==> src/rtl/mod_exp_ctrl.sv <==
// -----------------------------------------------------------------------------
// mod_exp_ctrl
//   Square-and-multiply modular exponentiation sequencer:
//     result = base^exponent mod p
//   This block has no multiplier of its own. It acts as the initiator of the
//   ModMul enable/done handshake and drives an external ModMul instance that is
//   built for the same modulus p and the same WIDTH.
//
// Parameters
//   WIDTH      operand/result width (must match the ModMul width)
//   EXP_WIDTH  exponent width
//   TIMEOUT    max cycles mm_enable may stay high waiting for mm_done
//
// Ports
//   clk        in   rising-edge clock
//   reset      in   synchronous active-high reset (shared with ModMul)
//   start      in   one-cycle request, sampled only in IDLE
//   base       in   WIDTH      base (caller guarantees base < p)
//   exponent   in   EXP_WIDTH  unsigned exponent
//   busy       out  high from the cycle after start is accepted until done
//   done       out  one-cycle pulse, result/err valid
//   result     out  WIDTH      registered result
//   err        out  timeout abort flag, valid with done
//   mm_a/mm_b  out  WIDTH      ModMul operands
//   mm_enable  out  ModMul enable
//   mm_r       in   WIDTH      ModMul result
//   mm_done    in   ModMul completion (ignored while mm_enable is low)
// -----------------------------------------------------------------------------
module mod_exp_ctrl #(
  parameter int WIDTH     = 128,
  parameter int EXP_WIDTH = 128,
  parameter int TIMEOUT   = 4096
) (
  input  logic                 clk,
  input  logic                 reset,
  input  logic                 start,
  input  logic [WIDTH-1:0]     base,
  input  logic [EXP_WIDTH-1:0] exponent,
  output logic                 busy,
  output logic                 done,
  output logic [WIDTH-1:0]     result,
  output logic                 err,
  output logic [WIDTH-1:0]     mm_a,
  output logic [WIDTH-1:0]     mm_b,
  output logic                 mm_enable,
  input  logic [WIDTH-1:0]     mm_r,
  input  logic                 mm_done
);

  localparam int IDX_W = (EXP_WIDTH > 1) ? $clog2(EXP_WIDTH) : 1;
  localparam int TMO_W = $clog2(TIMEOUT + 1);

  typedef enum logic [2:0] {
    S_IDLE,
    S_SQR,
    S_MUL,
    S_GAP,
    S_FIN
  } state_t;

  state_t                 r_state;
  state_t                 r_next_op;   // operation to issue after the GAP cycle
  logic [WIDTH-1:0]       r_acc;
  logic [WIDTH-1:0]       r_base;
  logic [EXP_WIDTH-1:0]   r_exp;
  logic [IDX_W-1:0]       r_idx;
  logic [TMO_W-1:0]       r_tmo;
  logic                   r_abort;

  logic                   r_busy;
  logic                   r_done;
  logic [WIDTH-1:0]       r_result;
  logic                   r_err;
  logic [WIDTH-1:0]       r_mm_a;
  logic [WIDTH-1:0]       r_mm_b;
  logic                   r_mm_enable;

  logic [IDX_W-1:0]       w_msb;
  logic                   w_exp_zero;
  logic                   w_cur_bit;

  // Priority encoder: index of the most significant set bit of exponent.
  // Later (higher) iterations overwrite earlier ones, so the top set bit wins.
  // NOTE: w_msb gets a default before the loop so no path leaves it unassigned,
  // which would otherwise infer a latch.
  always_comb begin
    w_msb = '0;
    for (int i = 0; i < EXP_WIDTH; i++) begin
      if (exponent[i]) w_msb = IDX_W'(i);
    end
  end

  assign w_exp_zero = (exponent == '0);
  assign w_cur_bit  = r_exp[r_idx];

  // NOTE: all state lives in this one clocked block and uses non-blocking
  // assignments, so every read sees the value from before this edge.
  // NOTE: the datapath registers are reset alongside the control state; the
  // outputs must read zero straight out of reset and the cost is a few flops.
  always_ff @(posedge clk) begin
    if (reset) begin
      r_state     <= S_IDLE;
      r_next_op   <= S_SQR;
      r_acc       <= '0;
      r_base      <= '0;
      r_exp       <= '0;
      r_idx       <= '0;
      r_tmo       <= '0;
      r_abort     <= 1'b0;
      r_busy      <= 1'b0;
      r_done      <= 1'b0;
      r_result    <= '0;
      r_err       <= 1'b0;
      r_mm_a      <= '0;
      r_mm_b      <= '0;
      r_mm_enable <= 1'b0;
    end else begin
      r_done <= 1'b0;

      case (r_state)
        S_IDLE: begin
          if (start) begin
            r_busy  <= 1'b1;
            r_err   <= 1'b0;
            r_abort <= 1'b0;
            r_base  <= base;
            r_exp   <= exponent;
            if (w_exp_zero) begin
              r_acc   <= WIDTH'(1);
              r_state <= S_FIN;
            end else if (w_msb == '0) begin
              // exponent == 1: the leading one needs no multiply
              r_acc   <= base;
              r_state <= S_FIN;
            end else begin
              // The leading one is absorbed by acc = base; first op is a square.
              r_acc       <= base;
              r_idx       <= w_msb - 1'b1;
              r_mm_a      <= base;
              r_mm_b      <= base;
              r_mm_enable <= 1'b1;
              r_tmo       <= '0;
              r_state     <= S_SQR;
            end
          end
        end

        S_SQR, S_MUL: begin
          if (mm_done) begin
            r_acc       <= mm_r;
            r_mm_enable <= 1'b0;
            if (r_state == S_SQR && w_cur_bit) begin
              // Multiply for this bit; idx advances after the multiply.
              r_next_op <= S_MUL;
              r_state   <= S_GAP;
            end else if (r_idx != '0) begin
              r_idx     <= r_idx - 1'b1;
              r_next_op <= S_SQR;
              r_state   <= S_GAP;
            end else begin
              r_state <= S_FIN;
            end
          end else if (r_tmo == TMO_W'(TIMEOUT - 1)) begin
            // The first enable cycle counts as zero, so this is the
            // TIMEOUT-th cycle spent waiting.
            r_mm_enable <= 1'b0;
            r_abort     <= 1'b1;
            r_state     <= S_FIN;
          end else begin
            r_tmo <= r_tmo + 1'b1;
          end
        end

        S_GAP: begin
          // One low cycle so ModMul always sees a falling enable edge.
          // Operands are loaded here, while enable is low, and then held.
          r_mm_a      <= r_acc;
          r_mm_b      <= (r_next_op == S_MUL) ? r_base : r_acc;
          r_mm_enable <= 1'b1;
          r_tmo       <= '0;
          r_state     <= r_next_op;
        end

        S_FIN: begin
          r_result <= r_abort ? '0 : r_acc;
          r_err    <= r_abort;
          r_done   <= 1'b1;
          r_busy   <= 1'b0;
          r_state  <= S_IDLE;
        end

        default: begin
          r_mm_enable <= 1'b0;
          r_busy      <= 1'b0;
          r_state     <= S_IDLE;
        end
      endcase
    end
  end

  assign busy      = r_busy;
  assign done      = r_done;
  assign result    = r_result;
  assign err       = r_err;
  assign mm_a      = r_mm_a;
  assign mm_b      = r_mm_b;
  assign mm_enable = r_mm_enable;

endmodule

==> config.mk <==
export PLATFORM = ihp-sg13g2
export DESIGN_NAME = mod_exp_ctrl
export DESIGN_NICKNAME = d
export VERILOG_FILES = /design/src/rtl/mod_exp_ctrl.sv
export SDC_FILE = /design/constraint.sdc
export NUM_CORES = 2
export LEC_CHECK = 0
export BUFFER_PORTS_ARGS = -buffer_cell sg13g2_buf_2
export CORE_UTILIZATION = 48
export DETAILED_ROUTE_END_ITERATION = 8
export GPL_TIMING_DRIVEN = 0
export PLACE_DENSITY = 0.74
export SYNTH_ARGS = -nofsm -noshare
export SYNTH_HDL_FRONTEND = slang
export SYNTH_SLANG_ARGS = --single-unit
==> constraint.sdc <==
create_clock -name clk -period 3.9 [get_ports clk]
set_input_delay 0.195 -clock clk [delete_from_list [all_inputs] [get_ports clk]]
set_output_delay 0.195 -clock clk [all_outputs]
set_load 0.1 [all_outputs]
==> ihp-sg13g2_excerpts/config.mk <==
# From ihp-sg13g2/config.mk (excerpt)
# A value set with ?= is a default, which the design's own settings replace.
export DONT_USE_CELLS += \
sg13g2_lgcp_1 \
sg13g2_sighold \
sg13g2_slgcp_1 \
sg13g2_dfrbp_2
export CORE_MARGIN ?= 17.5
export PLACE_DENSITY ?= 0.65
export MIN_ROUTING_LAYER    ?= Metal2
export MAX_ROUTING_LAYER    ?= Metal5
==> ihp-sg13g2_excerpts/tech.lef <==
# From ihp-sg13g2/lef/sg13g2_tech.lef (excerpt)
LAYER Metal2
  TYPE ROUTING ;
  DIRECTION VERTICAL ;
  PITCH 0.48 ;
  WIDTH 0.20 ;
END Metal2
LAYER Metal3
  TYPE ROUTING ;
  DIRECTION HORIZONTAL ;
  PITCH 0.42 ;
  WIDTH 0.20 ;
END Metal3
LAYER Metal4
  TYPE ROUTING ;
  DIRECTION VERTICAL ;
  PITCH 0.48 ;
  WIDTH 0.20 ;
END Metal4
LAYER Metal5
  TYPE ROUTING ;
  DIRECTION HORIZONTAL ;
  PITCH 0.42 ;
  WIDTH 0.20 ;
END Metal5
# From ihp-sg13g2/lef/sg13g2_stdcell.lef (excerpt)
SITE CoreSite
  CLASS CORE ;
  SIZE 0.48 BY 3.78 ;
END CoreSite
==> ihp-sg13g2_excerpts/setRC.tcl <==
# From ihp-sg13g2/setRC.tcl (excerpt)
# Resistance in kohm and capacitance in pF, per um of wire. Final timing uses extracted values instead.
set_layer_rc -layer Metal2 -resistance 2.53519E-03 -capacitance 1.69121E-04
set_layer_rc -layer Metal3 -resistance 1.54329E-03 -capacitance 1.82832E-04
set_layer_rc -layer Metal4 -resistance 6.31424E-04 -capacitance 1.66454E-04
set_layer_rc -layer Metal5 -resistance 6.84051E-04 -capacitance 8.57431E-05
set_wire_rc -signal -resistance 2.07259E-03 -capacitance 1.73072E-04
set_wire_rc -clock -resistance 2.48603E-03 -capacitance 1.44812E-04
==> ihp-sg13g2_excerpts/cells.lib <==
/* Excerpt of the cell library that the flow read, with its values unchanged. It holds, for a
   selection of cell families, the type with the most total area after synthesis. It also covers
   part of the worst setup path after layout. Some of that path's arcs have their delay table, in
   full. The other tables are samples, cut to their first index points. Other cells, attributes and
   tables are omitted. */
/* ihp-sg13g2/lib/sg13g2_stdcell_typ_1p20V_25C.lib */
library (sg13g2_stdcell_typ_1p20V_25C) {
  delay_model : table_lookup;
  capacitive_load_unit (1,pf);
  leakage_power_unit : "1pW";
  time_unit : "1ns";
  voltage_unit : "1V";
  nom_temperature : 25;
  nom_voltage : 1.2;
  operating_conditions (sg13g2_stdcell_typ_1p20V_25C) {
    process : 1;
    temperature : 25;
    voltage : 1.2;
  }
  lu_table_template (TIMING_DELAY_7x7ds1) {
    variable_1 : input_net_transition;
    variable_2 : total_output_net_capacitance;
  }
  power_lut_template (passive_POWER_7x1ds1) {
    variable_1 : input_transition_time;
  }
  cell (sg13g2_a21oi_1) {
    area : 9.072;
    cell_leakage_power : 114.477;
    pin (Y) {
      direction : "output";
      function : "!((A1*A2)+B1)";
      max_capacitance : 0.3;
    }
    pin (A1) {
      direction : "input";
      capacitance : 0.00301392;
      rise_capacitance : 0.00298592;
      fall_capacitance : 0.00304192;
    }
    pin (A2) {
      direction : "input";
      capacitance : 0.00304949;
      rise_capacitance : 0.00309582;
      fall_capacitance : 0.00300316;
    }
    pin (B1) {
      direction : "input";
      capacitance : 0.00287829;
      rise_capacitance : 0.0029488;
      fall_capacitance : 0.00280779;
    }
  }
  cell (sg13g2_a21oi_2) {
    area : 14.5152;
    pin (Y) {
      direction : "output";
      function : "!((A1*A2)+B1)";
      max_capacitance : 0.6;
      timing () {
        related_pin : "A2";
        timing_sense : negative_unate;
        timing_type : combinational;
        cell_rise (TIMING_DELAY_7x7ds1) {
          index_1 ("0.0186, 0.0966, 0.174, 0.3294, 0.6408, 1.263, 2.5074");
          index_2 ("0.001, 0.0468, 0.078, 0.1296, 0.216, 0.36, 0.6");
          values ( \
            "0.0509954, 0.185723, 0.276053, 0.425305, 0.674506, 1.09062, 1.78287", \
            "0.0785486, 0.218856, 0.309313, 0.458601, 0.708429, 1.12431, 1.81796", \
            "0.0945351, 0.246691, 0.338073, 0.487466, 0.737381, 1.15398, 1.84574", \
            "0.115043, 0.29586, 0.39299, 0.545452, 0.796008, 1.21197, 1.90491", \
            "0.139365, 0.374467, 0.487033, 0.653668, 0.913164, 1.33236, 2.02566", \
            "0.166534, 0.485578, 0.62723, 0.82579, 1.11708, 1.55978, 2.26214", \
            "0.203125, 0.633946, 0.824522, 1.08217, 1.43557, 1.9471, 2.70491" \
          );
        }
      }
    }
    pin (A1) {
      direction : "input";
      capacitance : 0.00581304;
      rise_capacitance : 0.00575811;
      fall_capacitance : 0.00586796;
    }
    pin (A2) {
      direction : "input";
      capacitance : 0.00608028;
      rise_capacitance : 0.00617136;
      fall_capacitance : 0.0059892;
    }
    pin (B1) {
      direction : "input";
      capacitance : 0.00564011;
      rise_capacitance : 0.00578165;
      fall_capacitance : 0.00549856;
    }
  }
  cell (sg13g2_dfrbpq_1) {
    area : 48.9888;
    cell_leakage_power : 510.516;
    pin (Q) {
      direction : "output";
      function : "IQ";
      max_capacitance : 0.3;
    }
    pin (CLK) {
      direction : "input";
      capacitance : 0.00276968;
      rise_capacitance : 0.00296935;
      fall_capacitance : 0.00253673;
      internal_power () {
        rise_power (passive_POWER_7x1ds1) {
          index_1 ("0.0186, 0.0966, 0.174");
          values ( \
            "0.0110468, 0.0106605, 0.0106869" \
          );
        }
      }
    }
    pin (D) {
      direction : "input";
      capacitance : 0.00141962;
      rise_capacitance : 0.00140953;
      fall_capacitance : 0.00142972;
    }
    pin (RESET_B) {
      direction : "input";
      capacitance : 0.00508666;
      rise_capacitance : 0.00509659;
      fall_capacitance : 0.00507838;
    }
    ff (IQ,IQN) {
      clear : "RESET_B'";
      clocked_on : "CLK";
      next_state : "D";
    }
  }
  cell (sg13g2_nand2_1) {
    area : 7.2576;
    cell_leakage_power : 81.2456;
    pin (Y) {
      direction : "output";
      function : "!(A*B)";
      max_capacitance : 0.3;
    }
    pin (A) {
      direction : "input";
      capacitance : 0.00288593;
      rise_capacitance : 0.00292764;
      fall_capacitance : 0.00284422;
    }
    pin (B) {
      direction : "input";
      capacitance : 0.00297812;
      rise_capacitance : 0.00309603;
      fall_capacitance : 0.0028602;
    }
  }
  cell (sg13g2_nor4_2) {
    area : 21.7728;
    pin (Y) {
      direction : "output";
      function : "!(A+B+C+D)";
      max_capacitance : 0.6;
      timing () {
        related_pin : "C";
        timing_sense : negative_unate;
        timing_type : combinational;
        cell_rise (TIMING_DELAY_7x7ds1) {
          index_1 ("0.0186, 0.0966, 0.174, 0.3294, 0.6408, 1.263, 2.5074");
          index_2 ("0.001, 0.0468, 0.078, 0.1296, 0.216, 0.36, 0.6");
          values ( \
            "0.0914896, 0.366506, 0.550948, 0.855455, 1.36546, 2.2153, 3.6316", \
            "0.115165, 0.392629, 0.577629, 0.883228, 1.39341, 2.24354, 3.6603", \
            "0.13108, 0.416917, 0.602156, 0.908036, 1.41844, 2.26848, 3.6865", \
            "0.153907, 0.466131, 0.653109, 0.959166, 1.47017, 2.32141, 3.73868", \
            "0.184139, 0.555214, 0.753106, 1.06475, 1.57717, 2.42881, 3.84633", \
            "0.230443, 0.693614, 0.92144, 1.25852, 1.78741, 2.64101, 4.05772", \
            "0.308915, 0.898428, 1.17894, 1.57503, 2.16212, 3.05847, 4.48963" \
          );
        }
      }
    }
    pin (A) {
      direction : "input";
      capacitance : 0.00575888;
      rise_capacitance : 0.00569235;
      fall_capacitance : 0.0058254;
    }
    pin (B) {
      direction : "input";
      capacitance : 0.00571716;
      rise_capacitance : 0.00569981;
      fall_capacitance : 0.0057345;
    }
    pin (C) {
      direction : "input";
      capacitance : 0.00567206;
      rise_capacitance : 0.00570015;
      fall_capacitance : 0.00564397;
    }
    pin (D) {
      direction : "input";
      capacitance : 0.00553397;
      rise_capacitance : 0.00571868;
      fall_capacitance : 0.00534926;
    }
  }
  cell (sg13g2_o21ai_1) {
    area : 9.072;
    pin (Y) {
      direction : "output";
      function : "!((A1+A2)*B1)";
      max_capacitance : 0.3;
      timing () {
        related_pin : "A2";
        timing_sense : negative_unate;
        timing_type : combinational;
        cell_rise (TIMING_DELAY_7x7ds1) {
          index_1 ("0.0186, 0.0966, 0.174, 0.3294, 0.6408, 1.263, 2.5074");
          index_2 ("0.001, 0.0234, 0.039, 0.0648, 0.108, 0.18, 0.3");
          values ( \
            "0.0584838, 0.216364, 0.323736, 0.501108, 0.797254, 1.29094, 2.11355", \
            "0.0878974, 0.251992, 0.359716, 0.537206, 0.834034, 1.32767, 2.1505", \
            "0.108542, 0.286795, 0.394957, 0.572486, 0.869307, 1.3633, 2.186", \
            "0.138326, 0.351492, 0.466028, 0.646014, 0.942668, 1.43697, 2.25916", \
            "0.182284, 0.454787, 0.590403, 0.787454, 1.09313, 1.58775, 2.4096", \
            "0.246029, 0.602823, 0.773941, 1.01491, 1.36082, 1.8818, 2.7062", \
            "0.341258, 0.812032, 1.03885, 1.34698, 1.78162, 2.39048, 3.28783" \
          );
        }
      }
    }
    pin (A1) {
      direction : "input";
      capacitance : 0.00337155;
      rise_capacitance : 0.00346418;
      fall_capacitance : 0.00327892;
    }
    pin (A2) {
      direction : "input";
      capacitance : 0.0033406;
      rise_capacitance : 0.00352754;
      fall_capacitance : 0.00315366;
    }
    pin (B1) {
      direction : "input";
      capacitance : 0.00320963;
      rise_capacitance : 0.00329962;
      fall_capacitance : 0.00311964;
    }
  }
}
Cells and area after synthesis, for the excerpt's cell types
- instances and area (cell type ; number ; area (um^2)):
    dfrbpq_1 ; 798 ; 39093.1
    nand2_1 ; 807 ; 5856.9
    a21oi_1 ; 571 ; 5180.1
    o21ai_1 ; 451 ; 4091.5
    nor4_2 ; 12 ; 261.3
    a21oi_2 ; 1 ; 14.5
    other types (31) ; 2309 ; 23444.0
    total ; 4949 ; 77941.3

Cell delays on the worst setup path of the routed design
Extracted parasitics: loads include the wires, and delays are computed at the effective capacitance, not at the whole load.
- kind: input port to flip-flop
- input arrival: 0.1950 ns
- arcs (cell type ; timing arc ; edges ; input wire delay (ns) ; input slew (ns) ; load (pF) ; cell delay (ns) ; arrival at the output (ns)):
    dlygate4sd3_1 ; A->X ; fall->fall ; 0.0000 ; 0.0000 ; 0.0070 ; 0.3695 ; 0.5646
    buf_2 ; A->X ; fall->fall ; 0.0001 ; 0.0479 ; 0.0252 ; 0.1072 ; 0.6719
    nor4_1 ; A->Y ; fall->rise ; 0.0005 ; 0.0509 ; 0.0151 ; 0.2941 ; 0.9664
    nand4_1 ; D->Y ; rise->fall ; 0.0003 ; 0.3012 ; 0.0203 ; 0.3187 ; 1.2854
    nor3_1 ; C->Y ; fall->rise ; 0.0001 ; 0.2771 ; 0.0216 ; 0.3352 ; 1.6207
    nand2_2 ; A->Y ; rise->fall ; 0.0005 ; 0.3274 ; 0.0282 ; 0.1856 ; 1.8069
    nor4_2 ; C->Y ; fall->rise ; 0.0011 ; 0.1499 ; 0.0492 ; 0.4221 ; 2.2300
    nor2_2 ; B->Y ; rise->fall ; 0.0026 ; 0.4561 ; 0.0264 ; 0.1799 ; 2.4126
    a21oi_2 ; A2->Y ; fall->rise ; 0.0007 ; 0.1313 ; 0.0125 ; 0.1222 ; 2.5355
    buf_8 ; A->X ; rise->rise ; 0.0002 ; 0.0884 ; 0.0433 ; 0.1062 ; 2.6419
    nand3_1 ; C->Y ; rise->fall ; 0.0000 ; 0.0363 ; 0.0046 ; 0.0852 ; 2.7271
    buf_4 ; A->X ; fall->fall ; 0.0000 ; 0.0698 ; 0.0786 ; 0.1406 ; 2.8678
    buf_16 ; A->X ; fall->fall ; 0.0005 ; 0.0750 ; 0.0287 ; 0.0948 ; 2.9630
    buf_1 ; A->X ; fall->fall ; 0.0005 ; 0.0231 ; 0.0695 ; 0.2107 ; 3.1742
    buf_8 ; A->X ; fall->fall ; 0.0038 ; 0.2187 ; 0.0242 ; 0.1438 ; 3.3219
    buf_1 ; A->X ; fall->fall ; 0.0009 ; 0.0327 ; 0.0411 ; 0.1531 ; 3.4759
    o21ai_1 ; A2->Y ; fall->rise ; 0.0006 ; 0.1320 ; 0.0068 ; 0.1414 ; 3.6179
- arrival: 3.6180 ns
- data required time: 4.1136 ns
- slack: 0.4956 ns

==> reports/results.tsv <==
metric	value	unit
result of the run	finished, violations left	
violations in the final reports	fanout limit	
area added between synthesis and finish	30.8	%
number of register bits inferred by synthesis	798	
count of cells resized by post-cts repair	0	
Starting DRT DRC Count	4043	
count leader, synth	nand2_1	
power per cell area	321	mW/mm^2
leak pwr	4310	nW
most frequently used flop master after synthesis	dfrbpq_1	
Rows	106	
Max Root-Sink Buffers	3	
Peak VDD IR	9.01	mV
combinational fraction of design power	32.8	%
Final Worst Setup Slack	0.496	ns
GRT Resource Usage Total	15.9	%
buffer type at the clock tree root	buf_16	
Setup crit start	exponent[48]	
total iterations of the first detailed-routing run	7	
floorplan die area	0.192	sq mm
max-slew violation count	0	
clock tree from TritonCTS	done	
worst clock skew	0.0140	ns
RSZ-0062 raised after global routing	false	
number of distinct standard cells referenced by the synthesized netlist	37	
share of post-route cells with drive strength above 1	13.5	%
Synth top cells by count	807 x nand2_1, 798 x dfrbpq_1, 571 x a21oi_1	
effective utilization at floorplan	48.4	%
maximum fanout along the worst path	8	
cell area after synthesis	0.0779	sq mm
# IOs	776	
HP Class	input pin to flop	
yosys synthesis warning count	1	
launch point of the worst reg-to-reg path	r_idx[2]	
part of the total power dissipated in sequential elements	44.7	%
period utilisation layout	87.3	%
multi-input logic area	0.0322	sq mm
Worst Hold Launch	base[15]	
initial antenna violation count	2	
Die Wd	438	um
internal power	0.0217	W
measured slew at the worst slew-check pin	0.626	ns
number of well taps	0	
number of max-fanout violations in the final report	1	
Post-layout nets	7528	
number of nets with antenna violations after detailed routing	0	
number of inserted diodes	0	
portion of synthesized cell area occupied by the leading cell type	50.2	%
# setup viols final	0	
Metal3 wire len	106	mm
final weighted congestion in routability-driven placement	0.591	
highest clock rate	294	MHz
PortBufs	679	
final hold violation count	0	
Metal4 wire len	22.2	mm
global-route congestion overflow total	0	
routed length on Metal2	115	mm
synth top area cells	dfrbpq_1 50%, nand2_1 7.5%, a21oi_1 6.6%	
cell taking the most area after synthesis	dfrbpq_1	
Post-Syn Area per Cell	15.7	sq um
endpoint of the most critical register-to-register path	r_idx[6]	
global-route wire length before repair	345	mm
vias in the first global route	43000	
pin count of the biggest net entering global routing	17	
clk slew on worst S/H paths	0.03	ns
detailed-route vias per instance	6.22	
top layer used by detailed routing	Metal5	
Setup Slack @ Placement	0.609	ns
number of buffers added by the clock tree synthesis step	117	
deepest level of the CTS H-tree	4	
category of the most critical setup path	input pin to flop	
nature of the critical path endpoint	flop	
total clock sinks	798	
post-DP HPWL	197	mm
post-layout total power	0.0328	W
post-layout min period	3.40	ns
total negative setup slack	0	ns
worst slew margin relative to its limit	75.0	%
average detailed-routed wire length per instance	34.2	um
worst endpoint data arrival time	3.62	ns
worst reg-to-reg path cell count	15	
Max Cap Violations	0	
sw frac	33.7	%
Psw	0.0111	W
hold slack final	0.0609	ns
layout filler cell count	8216	
kind of start point of the critical path	input pin	
number of stages on the worst hold path	3	
number of cells produced by synthesis	4949	
total wirelength of the detailed-routed design	244	mm
clock latency reported for the late side of the worst-skew pair	0.37	ns
fraction of power consumed by the clock network	22.5	%
fraction of the yosys area taken by sequential cells	50.2	%
WP data required	4.11	ns
area inside the core boundary	0.161	sq mm
Storage cell area	0.0391	sq mm
DRC viols	0	
via count of the routed design	44400	
Die H	438	um
worst reg-to-reg setup slack	0.76	ns
Worst Hold Path EP	r_base[15]	
==> cell usage in the layout, fill, tap and decap left out, drive strengths merged, types with 19 or more instances in the layout <==
| master | synthesis | layout |
|---|---|---|
| buf | 568 | 1762 |
| nand2 | 809 | 809 |
| dfrbpq | 798 | 798 |
| tiehi | 1 | 798 |
| a21oi | 572 | 572 |
| o21ai | 451 | 451 |
| inv | 304 | 305 |
| nor3 | 291 | 291 |
| dlygate4sd3 | 0 | 210 |
| nor2 | 195 | 195 |
| nand3 | 154 | 154 |
| a221oi | 147 | 147 |
| mux2 | 143 | 143 |
| a22oi | 140 | 140 |
| nand3b | 134 | 134 |
| nor4 | 58 | 58 |
| mux4 | 31 | 31 |
| nand2b | 27 | 27 |
| and2 | 21 | 21 |
| nand4 | 20 | 20 |
| or2 | 19 | 19 |
| nor2b | 19 | 19 |
==> per-stage QoR <==
step | cell area [sq um] | cells | utilization, %
detailed placement | 92700 | 6810 | 57.5
global route | 102000 | 7151 | 63.3
finish | 102000 | 7151 | 63.3
global placement | 89900 | 6425 | 55.8
CTS | 102000 | 7150 | 63.3
floorplan | 83700 | 5746 | -
==> area by class of cell <==
| cell class | count | area share, % |
|---|---|---|
| plain buffers | 568 | 4.93 |
| clock buffers | 129 | 5.74 |
| clock inverters | 1 | 0.00712 |
| inverters | 304 | 1.62 |
| multi-input cells | 3278 | 31.5 |
| flip-flops and latches | 798 | 38.3 |
| tie cells | 798 | 5.68 |
| repair buffers | 1275 | 12.1 |
==> power groups by stage <==
stage               Sequential (W)  Clock (W)  Combinational, W
floorplan                   0.0167          0           0.00475
global placement            0.0147          0           0.00968
detailed placement          0.0147          0            0.0104
CTS                         0.0146    0.00738            0.0106
global route                0.0148    0.00766            0.0115
finish                      0.0147    0.00738            0.0107
==> how the worst max path moves through the flow <==
stage                     cells past startpoint   endpoint  slack (ns)
after floorplan                              16  mm_a[100]        1.88
after global placement                       13  r_acc[80]        1.04
after detailed placement                     17  mm_a[113]        0.61
after CTS                                    18  mm_a[113]        0.65
after global routing                         18  mm_a[109]        0.40
final                                        17  mm_a[111]        0.50
==> critical path, cell delays in order <==
cell and delay [ns]:
dlygate4sd3_1 0.37, buf_2 0.11, nor4_1 0.29, nand4_1 0.32, nor3_1 0.34, nand2_2 0.19, nor4_2 0.42, nor2_2 0.18
a21oi_2 0.12, buf_8 0.11, nand3_1 0.09, buf_4 0.14, buf_16 0.09, buf_1 0.21, buf_8 0.14, buf_1 0.15
o21ai_1 0.14
==> cells by family after synthesis <==
family | Yosys count | synth area share [%]
flops | 798 | 50.2
buf+inv | 872 | 8.57
xor+xnor | 3 | 0.0559
mux | 174 | 4.84
simple gates | 1778 | 19.6
compound gates | 1323 | 16.8
other cells | 1 | 0.00931
==> state kept, by name (all words and copies together) (netlist names) <==
signal     flops
mm_b         128
r_next_op      2
r_abort        1
r_acc        128
result       128
mm_a         128
busy           1
done           1
mm_enable      1
r_base       128
r_state        3
r_exp        128
r_tmo         13
err            1
r_idx          7
==> what timing repair did <==
item | CTS | global route
hold buffers | 210 | 0
hold endpoints to repair | 211 | 0
setup buffers | 0 | 0
==> routing by layer <==
metal	GRT usage (%)	vias to the layer above
Metal1	-	21400
Metal2	37.7	20600
Metal3	24.9	2364
Metal4	2.07	56
Metal5	0.0249	-
(Power assumes the default switching activity.)
